==> src/rtl/sdm_rr_scheduler.sv <==
`default_nettype none
// ============================================================================
// Module : sdm_rr_scheduler
// Brief  : Round-robin sharing of one "1010" detector among NCH serial lanes,
//          with per-lane detector state and saturating match counters.
// Rev    : 1.0  initial release
// ============================================================================
module sdm_rr_scheduler #(
    parameter int NCH   = 4,
    parameter int CNT_W = 8
) (
    input  logic                   clk,
    input  logic                   reset,
    input  logic [NCH-1:0]         req,
    input  logic [NCH-1:0]         din,
    output logic [NCH-1:0]         gnt,
    output logic                   det_valid,
    output logic [$clog2(NCH)-1:0] det_ch,
    input  logic                   clr_cnt,
    input  logic [$clog2(NCH)-1:0] cnt_sel,
    output logic [CNT_W-1:0]       cnt_out
);
    localparam int               c_iw      = $clog2(NCH);
    localparam logic [c_iw-1:0]  c_last_ch = c_iw'(NCH - 1);
    localparam logic [CNT_W-1:0] c_cnt_max = '1;

    typedef enum logic [1:0] {
        S0 = 2'd0,
        S1 = 2'd1,
        S2 = 2'd2,
        S3 = 2'd3
    } state_t;

    state_t              r_state [NCH];
    state_t              w_cur;
    state_t              w_nxt;
    logic                w_bit;
    logic                w_detect;
    logic                w_found;
    logic [c_iw-1:0]     r_ptr;
    logic [c_iw-1:0]     w_gidx;
    logic [c_iw-1:0]     w_cand;
    logic [NCH-1:0]      w_onehot;
    logic [NCH*CNT_W-1:0] w_cnt_flat;

    // First requester at or after the pointer, wrapping around.
    always_comb begin
        w_found = 1'b0;
        w_gidx  = '0;
        w_cand  = '0;
        for (int off = 0; off < NCH; off++) begin
            w_cand = c_iw'((int'(r_ptr) + off) % NCH);
            if (!w_found && req[w_cand]) begin
                w_found = 1'b1;
                w_gidx  = w_cand;
            end
        end
    end

    assign w_onehot = w_found ? (NCH'(1) << w_gidx) : '0;
    assign gnt      = reset ? '0 : w_onehot;

    // Next state of the granted lane only; other lanes never enter this logic.
    always_comb begin
        w_cur    = r_state[w_gidx];
        w_bit    = din[w_gidx];
        w_nxt    = w_cur;
        w_detect = 1'b0;
        case (w_cur)
            S0: w_nxt = w_bit ? S1 : S0;
            S1: w_nxt = w_bit ? S1 : S2;
            S2: w_nxt = w_bit ? S3 : S0;
            S3: begin
                w_nxt    = w_bit ? S1 : S2;
                w_detect = !w_bit;
            end
            default: w_nxt = S0;
        endcase
    end

    always_ff @(posedge clk or posedge reset) begin
        if (reset) begin
            for (int i = 0; i < NCH; i++) begin
                r_state[i] <= S0;
            end
            r_ptr     <= '0;
            det_valid <= 1'b0;
            det_ch    <= '0;
        end else begin
            if (w_found) begin
                r_state[w_gidx] <= w_nxt;
                r_ptr           <= (w_gidx == c_last_ch) ? '0 : w_gidx + 1'b1;
            end
            det_valid <= w_found && w_detect;
            if (w_found && w_detect) begin
                det_ch <= w_gidx;
            end
        end
    end

    generate
        for (genvar i = 0; i < NCH; i++) begin : g_cnt
            logic [CNT_W-1:0] r_val;

            // Clear has priority over a coincident increment.
            always_ff @(posedge clk or posedge reset) begin
                if (reset) begin
                    r_val <= '0;
                end else if (clr_cnt) begin
                    r_val <= '0;
                end else if (w_onehot[i] && w_detect && (r_val != c_cnt_max)) begin
                    r_val <= r_val + 1'b1;
                end
            end

            assign w_cnt_flat[i*CNT_W +: CNT_W] = r_val;
        end
    endgenerate

    always_comb begin
        cnt_out = '0;
        if (int'(cnt_sel) < NCH) begin
            cnt_out = w_cnt_flat[int'(cnt_sel)*CNT_W +: CNT_W];
        end
    end

endmodule
`default_nettype wire

==> config.mk <==
export PLATFORM = asap7
export DESIGN_NAME = sdm_rr_scheduler
export DESIGN_NICKNAME = d
export VERILOG_FILES = /design/src/rtl/sdm_rr_scheduler.sv
export SDC_FILE = /design/constraint.sdc
export NUM_CORES = 1
export LEC_CHECK = 0
export ABC_CLOCK_PERIOD_IN_PS = 290
export BUFFER_PORTS_ARGS = -buffer_cell BUFx2_ASAP7_75t_R
export CORE_MARGIN = 1.5
export CORE_UTILIZATION = 45
export CORNER = BC
export CTS_CLUSTER_SIZE = 40
export DETAILED_ROUTE_END_ITERATION = 8
export GPL_TIMING_DRIVEN = 0
export PLACE_DENSITY = 0.62
export SLEW_MARGIN = 20
export SYNTH_ARGS = -nofsm -noshare
export SYNTH_HDL_FRONTEND = slang
export SYNTH_SLANG_ARGS = --single-unit
==> constraint.sdc <==
# times in ps, capacitances in fF
create_clock -name clk -period 290 [get_ports clk]
set_input_delay 58 -clock clk [delete_from_list [all_inputs] [get_ports clk]]
set_output_delay 58 -clock clk [all_outputs]
set_load 2 [all_outputs]
==> asap7_excerpts/config.mk <==
# Some lines of asap7/config.mk
# A value set with ?= is a default, which the design's own settings replace.
export DONT_USE_CELLS          = *x1p*_ASAP7* *xp*_ASAP7*
export DONT_USE_CELLS          += SDF* ICG*
export MIN_ROUTING_LAYER       ?= M2
export MIN_CLK_ROUTING_LAYER   ?= M4
export MAX_ROUTING_LAYER       ?= M7
==> asap7_excerpts/tech.lef <==
# Some lines of asap7/lef/asap7_tech_1x_201209.lef
LAYER M2
  TYPE ROUTING ;
  DIRECTION HORIZONTAL ;
  WIDTH 0.018 ;
  PITCH 0.045 0.036 ;
END M2
LAYER M3
  TYPE ROUTING ;
  DIRECTION VERTICAL ;
  PITCH 0.036 ;
  WIDTH 0.018 ;
END M3
LAYER M4
  TYPE ROUTING ;
  DIRECTION HORIZONTAL ;
  PITCH 0.048 ;
  WIDTH 0.024 ;
END M4
LAYER M5
  TYPE ROUTING ;
  DIRECTION VERTICAL ;
  PITCH 0.048 ;
  WIDTH 0.024 ;
END M5
LAYER M6
  TYPE ROUTING ;
  DIRECTION HORIZONTAL ;
  PITCH 0.064 ;
  WIDTH 0.032 ;
END M6
LAYER M7
  TYPE ROUTING ;
  DIRECTION VERTICAL ;
  PITCH 0.064 ;
  WIDTH 0.032 ;
  TYPE ROUTING ;
  DIRECTION VERTICAL ;
END M7
# Some lines of asap7/lef/asap7sc7p5t_28_R_1x_220121a.lef
SITE asap7sc7p5t
  CLASS CORE ;
  SIZE 0.054 BY 0.270 ;
END asap7sc7p5t
==> asap7_excerpts/setRC.tcl <==
# Some lines of asap7/setRC.tcl
# Resistance in kohm and capacitance in fF, per um of wire. Final timing uses extracted values instead.
set_layer_rc -layer M2 -resistance 4.62311E-02 -capacitance 1.84542E-01
set_layer_rc -layer M3 -resistance 3.63251E-02 -capacitance 1.53955E-01
set_layer_rc -layer M4 -resistance 2.03083E-02 -capacitance 1.89434E-01
set_layer_rc -layer M5 -resistance 1.93005E-02 -capacitance 1.71593E-01
set_layer_rc -layer M6 -resistance 1.18619E-02 -capacitance 1.76146E-01
set_layer_rc -layer M7 -resistance 1.25311E-02 -capacitance 1.47030E-01
set_wire_rc -signal -resistance 3.23151E-02 -capacitance 1.73323E-01
set_wire_rc -clock -resistance 5.13971E-02 -capacitance 1.44549E-01
==> asap7_excerpts/cells.lib <==
/* Excerpt of the cell library that the flow read, with its values unchanged. Cells: for some kinds
   of gate, the type with the most instances after synthesis of the first run. It also covers part
   of the worst setup path after synthesis of the first run. Some of that path's arcs have their
   delay table, with only the index points near the path's slews and loads. Of an arc's conditions,
   only those that set its delay on the path are kept. All files have the units and conditions of
   the first. Other cells, attributes and tables are omitted. */
/* asap7/lib/NLDM/asap7sc7p5t_AO_RVT_FF_nldm_211120.lib.gz */
library (asap7sc7p5t_AO_RVT_FF_nldm_211120) {
  delay_model : table_lookup;
  capacitive_load_unit (1,ff);
  leakage_power_unit : "1pW";
  time_unit : "1ps";
  voltage_unit : "1V";
  nom_temperature : 0;
  nom_voltage : 0.77;
  operating_conditions (PVT_0P77V_0C) {
    process : 1;
    temperature : 0;
    voltage : 0.77;
  }
  lu_table_template (delay_template_7x7_x1) {
    variable_1 : input_net_transition;
    variable_2 : total_output_net_capacitance;
  }
  cell (AO21x1_ASAP7_75t_R) {
    area : 0.08748;
    leakage_power () {
      value : 82.0151;
    }
    pin (Y) {
      direction : output;
      function : "(A1 * A2) + (B)";
    }
    pin (A1) {
      direction : input;
      capacitance : 0.620008;
    }
    pin (A2) {
      direction : input;
      capacitance : 0.634173;
    }
    pin (B) {
      direction : input;
      capacitance : 0.634463;
    }
  }
  cell (AO221x2_ASAP7_75t_R) {
    area : 0.16038;
    pin (Y) {
      direction : output;
      function : "(A1 * A2) + (B1 * B2) + (C)";
      timing () {
        related_pin : "A2";
        timing_sense : positive_unate;
        timing_type : combinational;
        when : "(A1 * !B1 * !B2 * !C)";
        cell_rise (delay_template_7x7_x1) {
          index_1 ("5, 10, 20, 40");
          index_2 ("1.44, 2.88, 5.76");
          values ( \
            "23.6979, 26.608, 31.3941", \
            "24.6655, 27.5634, 32.3491", \
            "26.6359, 29.5339, 34.3122", \
            "30.2291, 33.1518, 37.9438" \
          );
        }
      }
    }
    pin (A1) {
      direction : input;
      capacitance : 0.523944;
    }
    pin (A2) {
      direction : input;
      capacitance : 0.489429;
    }
    pin (B1) {
      direction : input;
      capacitance : 0.570629;
    }
    pin (B2) {
      direction : input;
      capacitance : 0.537131;
    }
    pin (C) {
      direction : input;
      capacitance : 0.533998;
    }
  }
}
/* asap7/lib/NLDM/asap7sc7p5t_INVBUF_RVT_FF_nldm_220122.lib.gz */
library (asap7sc7p5t_INVBUF_RVT_FF_nldm_211120) {
  lu_table_template (delay_template_7x7_x1) {
    variable_1 : input_net_transition;
    variable_2 : total_output_net_capacitance;
  }
  cell (BUFx3_ASAP7_75t_R) {
    area : 0.08748;
    pin (Y) {
      direction : output;
      function : "A";
      timing () {
        related_pin : "A";
        timing_sense : positive_unate;
        timing_type : combinational;
        cell_rise (delay_template_7x7_x1) {
          index_1 ("5, 10, 20, 40");
          index_2 ("2.88, 5.76, 11.52, 23.04");
          values ( \
            "13.2707, 16.1685, 21.4832, 31.7658", \
            "14.7776, 17.6644, 22.9715, 33.2555", \
            "17.495, 20.3944, 25.6585, 35.9459", \
            "21.1285, 24.0605, 29.4169, 39.6587" \
          );
        }
      }
    }
    pin (A) {
      direction : input;
      capacitance : 0.693513;
    }
  }
  cell (INVx1_ASAP7_75t_R) {
    area : 0.04374;
    leakage_power () {
      value : 32.6162;
    }
    pin (Y) {
      direction : output;
      function : "!A";
    }
    pin (A) {
      direction : input;
      capacitance : 0.683716;
    }
  }
}
/* asap7/lib/NLDM/asap7sc7p5t_OA_RVT_FF_nldm_211120.lib.gz */
library (asap7sc7p5t_OA_RVT_FF_nldm_211120) {
  lu_table_template (delay_template_7x7_x1) {
    variable_1 : input_net_transition;
    variable_2 : total_output_net_capacitance;
  }
  cell (OA222x2_ASAP7_75t_R) {
    area : 0.17496;
    pin (Y) {
      direction : output;
      function : "(A1 * B1 * C1) + (A1 * B1 * C2) + (A1 * B2 * C1) + (A1 * B2 * C2) + (A2 * B1 * C1) + (A2 * B1 * C2) + (A2 * B2 * C1) + (A2 * B2 * C2)";
      timing () {
        related_pin : "A2";
        timing_sense : positive_unate;
        timing_type : combinational;
        when : "(!A1 * !B1 * B2 * !C1 * C2)";
        cell_rise (delay_template_7x7_x1) {
          index_1 ("20, 40, 80");
          index_2 ("1.44, 2.88, 5.76");
          values ( \
            "28.7278, 31.8048, 36.8437", \
            "34.2463, 37.322, 42.3491", \
            "42.1194, 45.2584, 50.3684" \
          );
        }
      }
    }
    pin (A1) {
      direction : input;
      capacitance : 0.652848;
    }
    pin (A2) {
      direction : input;
      capacitance : 0.609361;
    }
    pin (B1) {
      direction : input;
      capacitance : 0.608128;
    }
    pin (B2) {
      direction : input;
      capacitance : 0.56258;
    }
    pin (C1) {
      direction : input;
      capacitance : 0.611638;
    }
    pin (C2) {
      direction : input;
      capacitance : 0.578249;
    }
  }
}
/* asap7/lib/NLDM/asap7sc7p5t_SIMPLE_RVT_FF_nldm_211120.lib.gz */
library (asap7sc7p5t_SIMPLE_RVT_FF_nldm_250407) {
  lu_table_template (delay_template_7x7) {
    variable_1 : input_net_transition;
    variable_2 : total_output_net_capacitance;
  }
  cell (AND5x1_ASAP7_75t_R) {
    area : 0.11664;
    pin (Y) {
      direction : output;
      function : "(A * B * C * D * E)";
      timing () {
        related_pin : "C";
        timing_sense : positive_unate;
        timing_type : combinational;
        cell_rise (delay_template_7x7) {
          index_1 ("20, 40, 80");
          index_2 ("5.76, 11.52, 23.04");
          values ( \
            "44.4403, 60.3535, 90.8422", \
            "47.2935, 63.2605, 93.7601", \
            "51.4765, 67.6837, 98.357" \
          );
        }
      }
    }
    pin (A) {
      direction : input;
      capacitance : 0.565781;
    }
    pin (B) {
      direction : input;
      capacitance : 0.521039;
    }
    pin (C) {
      direction : input;
      capacitance : 0.519626;
    }
    pin (D) {
      direction : input;
      capacitance : 0.519304;
    }
    pin (E) {
      direction : input;
      capacitance : 0.560405;
    }
  }
  cell (NOR2x1_ASAP7_75t_R) {
    area : 0.08748;
    cell_leakage_power : 45.8729;
    leakage_power () {
      value : 45.8729;
    }
    pin (Y) {
      direction : output;
      function : "(!A * !B)";
    }
    pin (A) {
      direction : input;
      capacitance : 1.08944;
    }
    pin (B) {
      direction : input;
      capacitance : 1.10419;
    }
  }
}
/* asap7/lib/NLDM/asap7sc7p5t_SEQ_RVT_FF_nldm_220123.lib */
library (asap7sc7p5t_SEQ_RVT_FF_nldm_220123) {
  cell (DFFASRHQNx1_ASAP7_75t_R) {
    area : 0.37908;
    leakage_power () {
      value : 190.671;
    }
    pin (QN) {
      direction : output;
      function : "IQN";
    }
    pin (CLK) {
      direction : input;
      capacitance : 0.503152;
    }
    pin (D) {
      direction : input;
      capacitance : 0.623429;
    }
    pin (RESETN) {
      direction : input;
      capacitance : 0.802909;
    }
    pin (SETN) {
      direction : input;
      capacitance : 1.16446;
    }
    ff (IQN,IQNN) {
      clear : "!SETN";
      clocked_on : "CLK";
      next_state : "!D";
      preset : "!RESETN";
    }
  }
}
---- Word-level counts from Yosys, hierarchy flattened ----
Cells that the tools add are included.
storage, ports and cells
  logic and storage cells ................. 100
  flip-flop bits (word level) ............. 45
  output and inout bits ................... 15
  input bits .............................. 13
operators by class
  $add $sub $neg .......................... 8
  shift operators ......................... 2
  muxes and demuxes ....................... 40
  bitwise logic cells ..................... 1
  eq/ne operators ......................... 8
  magnitude comparators ................... 7
  reduce and logical (&&, ||, !) cells .... 23
operators with widths
  kind                                                  number
  two-way mux 8 bit                                     8
  adder 8 x 1 -> 8 bit (second input constant)          4
  inequality test 8 bit (second input constant)         4
  indexed part select 32 x 6 -> 8 bit                   1
  two-way mux 2 bit                                     10
  < comparator 2 x 3 -> 1 bit (second input constant)   5
  logical AND 1 bit                                     13
  two-way mux 1 bit                                     11
  binary-select mux 1 bit (select 2 bit)                5
  bitwise mux 8 bit                                     1
  two-way mux 4 bit                                     2
  nonzero test 2 bit                                    4
  equality test 2 bit (second input constant)           3
  case mux 2 bit (3 select lines)                       1
  adder 2 x 1 -> 2 bit (second input constant)          2
  adder 2 bit (second input constant)                   2
  binary-select mux 2 bit (select 2 bit)                1
  demux 2 bit (select 2 bit)                            1
  zero test 1 bit                                       4
  << shifter 1 x 2 -> 4 bit (first input constant)      1
  >= comparator 3 bit (second input constant)           1
  < comparator 3 x 1 -> 1 bit (second input constant)   1
  inverter 2 -> 3 bit                                   1
  equality test 2 x 1 -> 1 bit (second input constant)  1
  other kinds (2)                                       2

---- Logic depth before layout (Yosys ltp) ----
Gate-level depths: netlist of the first run.
  word-level depth ........................ 22
  depth in mapped cells ................... 10
  depth with buffers taken out ............ 7

---- Worst setup path before layout of the first run ----
Ideal clock, no wire load.
  path kind ............................... input -> register
  start ................................... in req[0]
  end ..................................... reg g_cnt[1].r_val[5]
  required time ........................... 275.4 ps
  path slack .............................. 10.2 ps
  data arrival time ....................... 265.2 ps
  buffers on the path ..................... 3
  stages .................................. 9
  setup time .............................. 14.6 ps
  cells stage by stage .................... BUFx3 AO221x2 OAI21x1 BUFx4f AOI211x1 OA222x2 BUFx3 AND5x1 AO21x2
on the way
  longest elaborated chain between the ends .. 21
  elaborated cells on any way between the ends .. 36
  classes of those cells .................. eq/ne (1); shift (1); mux (23); bitwise (1); reduce/logical (10)
ends and longest elaborated chain
  item                                                   RTL line  text
  start: declaration                                     14        input logic [NCH-1:0] req,
  binary-select mux 1 bit (select 2 bit)                 53        if (!w_found && req[w_cand]) begin
  two-way mux 1 bit (not written as such)                53
  two-way mux 1 bit                                      53
  zero test 1 bit                                        53
  logical AND 1 bit                                      53
  two-way mux 1 bit                                      53
  zero test 1 bit                                        53
  logical AND 1 bit                                      53
  (+3 left out)                                          -
  two-way mux 2 bit                                      53
  inverter 2 -> 3 bit (not written as such)              65        w_cur = r_state[w_gidx];
  binary-select mux 2 bit (select 2 bit)                 65
  two-way mux 2 bit (not written as such) (2 in series)  65
  equality test 2 bit                                    69        case (w_cur)
  two-way mux 1 bit                                      69
  logical AND 1 bit (*) (2 in series)                    111       end else if (w_onehot[i] && w_detect && (r_val != c_cnt_max)) begin
  nonzero test 2 bit (no source line) (*)                -
  end signal: assignment                                 112       r_val <= r_val + 1'b1;
  end: declaration                                       103       logic [CNT_W-1:0] r_val;
Mark *: on every way between the ends. The rest lies on a longest branch, timed or not. The select of a mux whose other input is x is not followed.
A chain may end at the register's enable or synchronous reset.

---- Final worst setup path of the first run ----
  start ................................... reg r_ptr[1]
  end ..................................... reg g_cnt[1].r_val[6]
on the way
  longest elaborated chain between the ends .. 21
  elaborated cells on any way between the ends .. 39
  classes of those cells .................. add/sub (3); eq/ne (1); shift (1); mux (23); bitwise (1); reduce/logical (10)
ends and longest elaborated chain
  item                                                                           RTL line  text
  start: declaration                                                             40        logic [c_iw-1:0] r_ptr;
  start signal: assignment                                                       92        r_ptr <= (w_gidx == c_last_ch) ? '0 : w_gidx + 1'b1;
  parallel branches: the longest is 18 deep, another holds adder 2 x 1 -> 2 bit  -
  logical AND 1 bit (*) (2 in series)                                            111
  nonzero test 2 bit (no source line) (*)                                        -
Mark *: on every way between the ends. The select of a mux whose other input is x is not followed.

---- Use of the excerpt's cells after synthesis of the first run ----
cells by type
  cell                           number  area of all instances (um^2)
  DFFASRHQNx1                    45      17.059
  INVx1                          37      1.618
  AO21x1                         32      2.799
  NOR2x1                         28      2.449
  AND5x1                         6       0.700
  BUFx3                          4       0.350
  OA222x2                        1       0.175
  AO221x2                        1       0.160
  types not in the excerpt (29)  203     22.380
  total                          357     47.691

---- Cell delays on the worst setup path before layout of the first run ----
Ideal clock, no wire load.
launch
  path kind ............................... input -> register
  arrival at the input port ............... 58.0 ps
arc by arc
  cell      arc      edges         slew at the input (ps)  fanout  output load (fF)  arc delay (ps)  output arrival (ps)
  BUFx3     A -> Y   rise -> rise  0.0                     8       5.76              14.7            72.7
  AO221x2   A2 -> Y  rise -> rise  14.6                    8       4.70              31.5            104.2
  OAI21x1   B -> Y   rise -> fall  20.5                    8       7.77              25.3            129.5
  BUFx4f    A -> Y   fall -> fall  40.9                    10      9.67              27.2            156.7
  AOI211x1  A2 -> Y  fall -> rise  16.3                    2       1.20              13.3            170.0
  OA222x2   A2 -> Y  rise -> rise  24.8                    3       1.81              30.8            200.8
  BUFx3     A -> Y   rise -> rise  12.5                    10      8.92              21.2            222.1
  AND5x1    C -> Y   rise -> rise  20.9                    1       0.63              30.4            252.4
  AO21x2    B -> Y   rise -> rise  12.4                    1       0.62              12.7            265.2
end of the path
  data arrival time ....................... 265.2 ps
  required time ........................... 275.4 ps
  path slack .............................. 10.2 ps

==> results of run 1 <==
==> state kept, by name (all words and copies together), names as in the netlist <==
signal       count
det_ch           2
det_valid        1
r_state          8
r_ptr            2
g_cnt.r_val     32
==> worst register-to-register path, stage delays in order, from the launching register on <==
cell	delay (ps)
DFFASRHQNx1	47
BUFx6f	17
OAI21x1	10
AO221x2	34
OAI21x1	12
BUFx3	23
AO211x2	32
AO222x2	28
BUFx3	23
OR5x1	23
AND3x2	20
==> layout make-up <==
type	instances	area share (%)
Inverter	37	3.01
Clock buffer	6	1.10
Multi-Input combinational cell	257	50.6
Buffer	17	2.77
Tie cell	45	3.62
Sequential cell	45	31.4
Timing Repair Buffer	26	3.52
Tap cell	74	3.97
==> how the worst max path moves through the flow <==
stage	startpoint	to	slack, ps
after floorplan	req[0]	g_cnt[1].r_val[5]$_DFFE_PP0P_	10
after global placement	reset	gnt[2]	-32
after detailed placement	req[3]	g_cnt[1].r_val[5]$_DFFE_PP0P_	-27
after CTS	r_ptr[0]$_DFFE_PP0P_	gnt[2]	3
after global routing	r_ptr[0]$_DFFE_PP0P_	gnt[2]	2
final	r_ptr[1]$_DFFE_PP0P_	g_cnt[1].r_val[6]$_DFFE_PP0P_	8
==> kinds of logic after synthesis <==
group                  after synthesis  synth area share, %
and+or+nand+nor                    141                 27.5
AOI/OAI and AO/OA                  116                 30.2
buffers and inverters               54                 6.51
DFF                                 45                 35.8
other                                1               0.0917
==> per-layer routing <==
metal	share of wire (%)	vias to the layer above	wire length (um)	GRT usage (%)
M7	0	-	0	0
M6	0	0	0	0
M5	1.2	0	13	1.34
M4	7.1	12	80	1.71
M3	51	187	575	16.5
M2	40	2204	451	18.0
M1	-	1415	-	-
==> through the flow <==
stage | std cells | TNS (ps) | setup WS, ps | hold slack, ps | total power [mW]
3_3_place_gp | 500 | -327 | -31.8 | 37.0 | 0.818
6_report | 507 | 0 | 8.36 | 28.9 | 0.944
4_1_cts | 507 | 0 | 3.26 | 27.4 | 0.942
3_5_place_dp | 500 | -231 | -26.9 | 37.3 | 0.820
5_1_grt | 507 | 0 | 2.01 | 25.2 | 0.981
2_1_floorplan | 401 | 0 | 10.2 | 35.9 | 0.729
==> where the power goes <==
group | internal, mW | leakage (nW) | total, mW | switching (mW)
sequential | 0.215 | 4.72 | 0.246 | 0.0314
combinational | 0.222 | 20.5 | 0.577 | 0.355
clock | 0.0468 | 0.446 | 0.121 | 0.0738
total | 0.484 | 25.6 | 0.944 | 0.460
==> cell usage after synthesis (all sizes together) <==
| cell type | n | area (um^2) |
|---|---|---|
| OAI21 | 13 | 1.52 |
| NOR3 | 1 | 0.160 |
| AND4 | 4 | 0.408 |
| AOI21 | 7 | 0.816 |
| AO211 | 6 | 1.40 |
| OR3 | 28 | 2.45 |
| OR5 | 9 | 1.05 |
| AO32 | 6 | 0.700 |
| OA222 | 1 | 0.175 |
| AO22 | 2 | 0.277 |
| OA21 | 9 | 0.919 |
| AO222 | 1 | 0.175 |
| NOR2 | 28 | 2.45 |
| INV | 37 | 1.62 |
| OR2 | 12 | 1.05 |
| AND2 | 12 | 1.11 |
| AND5 | 6 | 0.700 |
| OR4 | 8 | 0.816 |
| TIEHI | 1 | 0.0437 |
| AND3 | 14 | 1.24 |
| AOI211 | 6 | 1.05 |
| OA211 | 20 | 2.33 |
| AO221 | 1 | 0.160 |
| AOI221 | 1 | 0.204 |
| NAND2 | 19 | 1.66 |
| BUF | 17 | 1.49 |
| AO21 | 34 | 3.00 |
| DFFASRHQN | 45 | 17.1 |
| AO31 | 4 | 0.933 |
| AOI22 | 5 | 0.729 |
==> repair_timing <==
| item | 4_1_cts | 5_1_grt |
|---|---|---|
| resized for setup | 0 | 1 |
| pin swaps | 1 | 0 |
| setup buffers | 1 | 0 |
| setup endpoints to repair | 2 | 1 |
==> impl_metrics.toml, run 1 <==
[final_layout]
regArea_um2 = 17.1
area_growth_pct = 13.9
final_cell_area_um2 = 54.3
n_antenna_cell = 0
fill_cells = 586
fin_util_pct = 53.0
multi_input_area_um2 = 27.5
drive_gt1_share_pct = 27.7
mostFrequentLayoutCells = "DFFASRHQNx1, TIEHIx1, BUFx2"
layout.nets = 447

[timing]
clock_skew_ps = 4.42
tightestPinTransition_ps = 164
drv_slew = 0
rsz0062_at_grt = "false"
finalSetupViolCount = 0
min_period_ps = 282
relSlewSlack_pct = 48.8
clock.fmax_mhz = 3550
fin_crit_sh_pct = 97.1
hold_viol = 0

[routing]
antenna_left = 0
firstDrtPassIters = 3
wire_per_inst_um = 2.21
first_iter_violations = 102
dr_total_vias = 3818
drc = 0
viasPerCell = 7.53
drt-total-wl_mm = 1.12

[worst_setup_path]
r2r_slack_ps = 8
arrival_ps = 310
cp.depth = 10
rr_startpoint = "r_ptr[1]$_DFFE_PP0P_"
crit_buf_inv = 3
slowest_stage = "DFFASRHQNx1"
crit_path_start_kind = "flip-flop"
timing.rr.end = "g_cnt[1].r_val[6]$_DFFE_PP0P_"
crit_fanout = 10
crit_required_ps = 318
path_delay_family = "compound AO/OA/AOI/OAI gates"
worst_path_largest_cell_delay_ps = 47
critPathKind = "reg -> reg"
cp_cell_sequence = "BUFx6f -> OAI21x1 -> AO221x2 -> OAI21x1 -> BUFx3 -> AO211x2 -> AO222x2 -> BUFx3 -> OR5x1 -> AND3x2"
cp-end-kind = "flip-flop"
reg2regPathDepth = 10

[die]
fp-row-count = 37
initial_core_util_pct = 46.5
fp.dieW_um = 13.3
ios = 28
dieArea_um2 = 177
fp.coreArea_um2 = 102
die_h_um = 13.3

[min_path]
worstHoldStart = "din[2]"
hold_depth = 2
hp-class = "in -> reg"
hold_end = "r_state[2]$_DFFE_PP0P_"

[synth]
ys_ff_latch = 45
syn-cell-area_um2 = 47.7
syn_area_per_cell_um2 = 0.134
yosys_warnings = 1
synthCells = 357
synth.distinct_cells = 37
synth_seq_area_share_pct = 35.8

[clocking]
cts_buffers = 5
cts-hold-fix-buffers = 0
clockBufferDepth = 2
h-tree-depth = 2
clkTransAtPathRegs_ps = 29
cts_root_buffer = "BUFx2"
cts_tree = "done"
clock_sinks = 45
clock_latency_ps = 41

[placed_design]
dp_hpwl_um = 840
place.gp.congestion = 0.556
port_buffers = 25
placed_area_um2 = 53.6

[pwr]
p_per_area_nw_per_um2 = 17400
leakagePower_nw = 25.6
ir_drop_mv = 3.95

[grt]
grt_pass1_vias = 3488
grt_pass1_wl_mm = 1.78
grt_max_degree = 50
track_usage_pct = 7.76
grt.overflow.total = 0

[status]
status = "finished, final reports clean"

[flow_run]
maxCapViolCount = 0
(Power assumes the default switching activity.)
==> inputs of run 2 (changes only) <==
Settings changed: ABC_AREA set to 1, PLACE_DENSITY 0.62 to 0.61, REMOVE_ABC_BUFFERS set to 1.
==> run 2 against run 1 <==
Compared with the run above:
- the run now ends with setup timing unresolved
- synthesized cell count is 25% higher
- largest cell class unchanged
- sequential share of layout area is 6.7 points lower
- maximum frequency is 17% lower
- critical path depth is 1 higher
- worst setup slack worse by 57 ps
- routed wire length is 1.1% lower
- worst hold slack better by 0.73 ps
- utilization is 5.0 points higher
==> impl_metrics.toml, run 2 <==
[timing]
drv_slew = 0
rsz0062_at_grt = "true"
clock.fmax_mhz = 2960
finalSetupViolCount = 43
setup_ws_ps = -48.1
min_period_ps = 338
hold_viol = 0
relSlewSlack_pct = 37.5
tightestPinTransition_ps = 200
clock_skew_ps = 3.06
setup_tns_ps = -1687
fin_crit_sh_pct = 117

[die]
fp.dieW_um = 14.0
ios = 28
fp-row-count = 40
fp.coreArea_um2 = 119
die_h_um = 14.0
dieArea_um2 = 197
initial_core_util_pct = 46.1

[worst_setup_path]
crit_required_ps = 232
crit_path_start_kind = "flip-flop"
worst_path_largest_cell_delay_ps = 53
crit_fanout = 5
cp-end-kind = "output port"
arrival_ps = 280
crit_buf_inv = 4
cp_cell_sequence = "BUFx6f -> XOR2x2 -> OAI21x1 -> NAND2x1 -> BUFx3 -> OAI21x1 -> OAI21x1 -> BUFx3 -> NOR2x2 -> AND2x2 -> BUFx3"
path_delay_family = "buffers and inverters"
slowest_stage = "DFFASRHQNx1"
critPathKind = "reg -> out"

[min_path]
hp-class = "in -> reg"

[final_layout]
area_growth_pct = 25.7
largestRegisters = "g_cnt.r_val: 32 flops, r_state: 8 flops"
multi_input_area_um2 = 36.2
layout_commonest_cell = "INVx1"
largest_reg_flops = 32
layout.nets = 572
regMostFlops = "g_cnt.r_val"
mostFrequentLayoutCells = "INVx1, NOR2x1, DFFASRHQNx1, TIEHIx1, AO21x1"
n_antenna_cell = 0
fin_util_pct = 57.9
fill_cells = 635
drive_gt1_share_pct = 32.1
regArea_um2 = 17.1

[synth]
syn_area_per_cell_um2 = 0.123
ys_ff_latch = 45
synthTopCellsByCount = "NOR2x1, INVx1, NAND2x1"
synth.distinct_cells = 22
yosysMostFrequentCell = "NOR2x1"
synth_xor_xnor_area_share_pct = 4.68
syn-cell-area_um2 = 54.9
synth_top_cell_area_share_pct = 31.1
ys.flop_type = "DFFASRHQNx1"
synthCells = 445
async_reset_ff_share_pct = 100
yosys_warnings = 1
synthAdderAreaFrac_pct = 0
yosys.area_share.simple_pct = 33.1
synth_seq_area_share_pct = 31.1
synth_area_leaders = "DFFASRHQNx1, NOR2x1, OAI21x1, NAND2x1, AOI21x1"
synth_comb_area_leader = "simple AND/OR/NAND/NOR gates"
synth_top_area_cell = "DFFASRHQNx1"
synth_compound_area_share_pct = 23.6

[clocking]
cts_tree = "done"
h-tree-depth = 2
clkTransAtPathRegs_ps = 21
clock_latency_ps = 44
clockBufferDepth = 2
clock_sinks = 45
cts_buffers = 5
cts_root_buffer = "BUFx4"
cts-hold-fix-buffers = 0

[pwr]
clkPwrFrac_pct = 6.8
p_switching_mw = 1.33
pwr-share-comb_pct = 80.9
leakagePower_nw = 37.8
ir_drop_mv = 25.7
power.share.switching_pct = 52.4
p_per_area_nw_per_um2 = 36900
p_int_mw = 1.21
pwr-share-seq_pct = 12.3
power_mw = 2.54

[status]
status = "finished, violations left"
violations = "setup timing"

[placed_design]
dp_hpwl_um = 742
port_buffers = 27
place.gp.congestion = 0.532

[routing]
dr_total_vias = 4044
firstDrtPassIters = 3
drc = 0
first_iter_violations = 84
antenna_left = 0
wire_per_inst_um = 1.73
viasPerCell = 6.32
drt-total-wl_mm = 1.11

[grt]
grt.overflow.total = 0
track_usage_pct = 6.99
grt_pass1_vias = 3866
grt_pass1_wl_mm = 1.82
grt_max_degree = 49

[flow_run]
maxCapViolCount = 0
==> run 2: kinds of logic after synthesis <==
family	after synthesis
AND/OR/NAND/NOR	182
flip-flops	45
buffers and inverters	78
AO/OA/AOI/OAI	123
other	1
XOR/XNOR	16
==> run 2: per-stage QoR <==
stage	cells	instance area, um^2	setup WS (ps)	hold slack, ps
3_5_place_dp	582	59.8	-203	38.7
6_report	640	68.9	-48.1	29.6
4_1_cts	639	68.5	-46.7	28.5
5_1_grt	640	68.9	-60.4	27.1
2_1_floorplan	475	55.5	-156	37.0
3_3_place_gp	582	59.8	-200	38.3
==> run 2: area by class of cell <==
| type | instances | area share (%) |
|---|---|---|
| repair buffers | 76 | 10.7 |
| inverters | 64 | 4.12 |
| multi-input cells | 322 | 52.6 |
| flip-flops and latches | 45 | 24.7 |
| clock buffers | 8 | 1.59 |
| well taps | 80 | 3.38 |
| tie cells | 45 | 2.86 |
==> run 2: metal layers <==
metal  vias up  part of all wire [%]  wire length, um  GRT usage, %
M7           -                     0                0             0
M3         137                    53              587          15.1
M4          22                   5.4               60          1.44
M5           0                   1.9               21          1.36
M6           0                     0                0             0
M1        1593                     -                -             -
M2        2292                    40              438          15.8
==> run 2: repair_timing <==
item                       in CTS  in global routing
gates cloned                    4                  0
pin swaps                      60                 27
setup endpoints to repair      49                 43
gates resized for setup        49                  6
setup buffers                  45                  2
==> run 2: power by group through the flow <==
stage / clock network, mW / registers (mW) / logic [mW]
floorplan: 0 / 0.320 / 1.24
global route: 0.185 / 0.316 / 2.14
detailed placement: 0 / 0.327 / 1.40
CTS: 0.177 / 0.311 / 2.03
finish: 0.174 / 0.312 / 2.06
global placement: 0 / 0.326 / 1.39
==> run 2: worst paths after layout <==
check,cells past startpoint,to,slack (ps),from
max reg2reg,16,g_cnt[1].r_val[1]$_DFFE_PP0P_,-44,r_ptr[0]$_DFFE_PP0P_
max in group asynchronous,2,g_cnt[0].r_val[3]$_DFFE_PP0P_,207,reset
min in group asynchronous,2,det_ch[1]$_DFFE_PP0P_,49,reset
min,2,r_state[0]$_DFFE_PP0P_,30,din[3]
max,11,gnt[1],-48,r_ptr[0]$_DFFE_PP0P_
min reg2reg,1,g_cnt[0].r_val[6]$_DFFE_PP0P_,39,g_cnt[0].r_val[6]$_DFFE_PP0P_
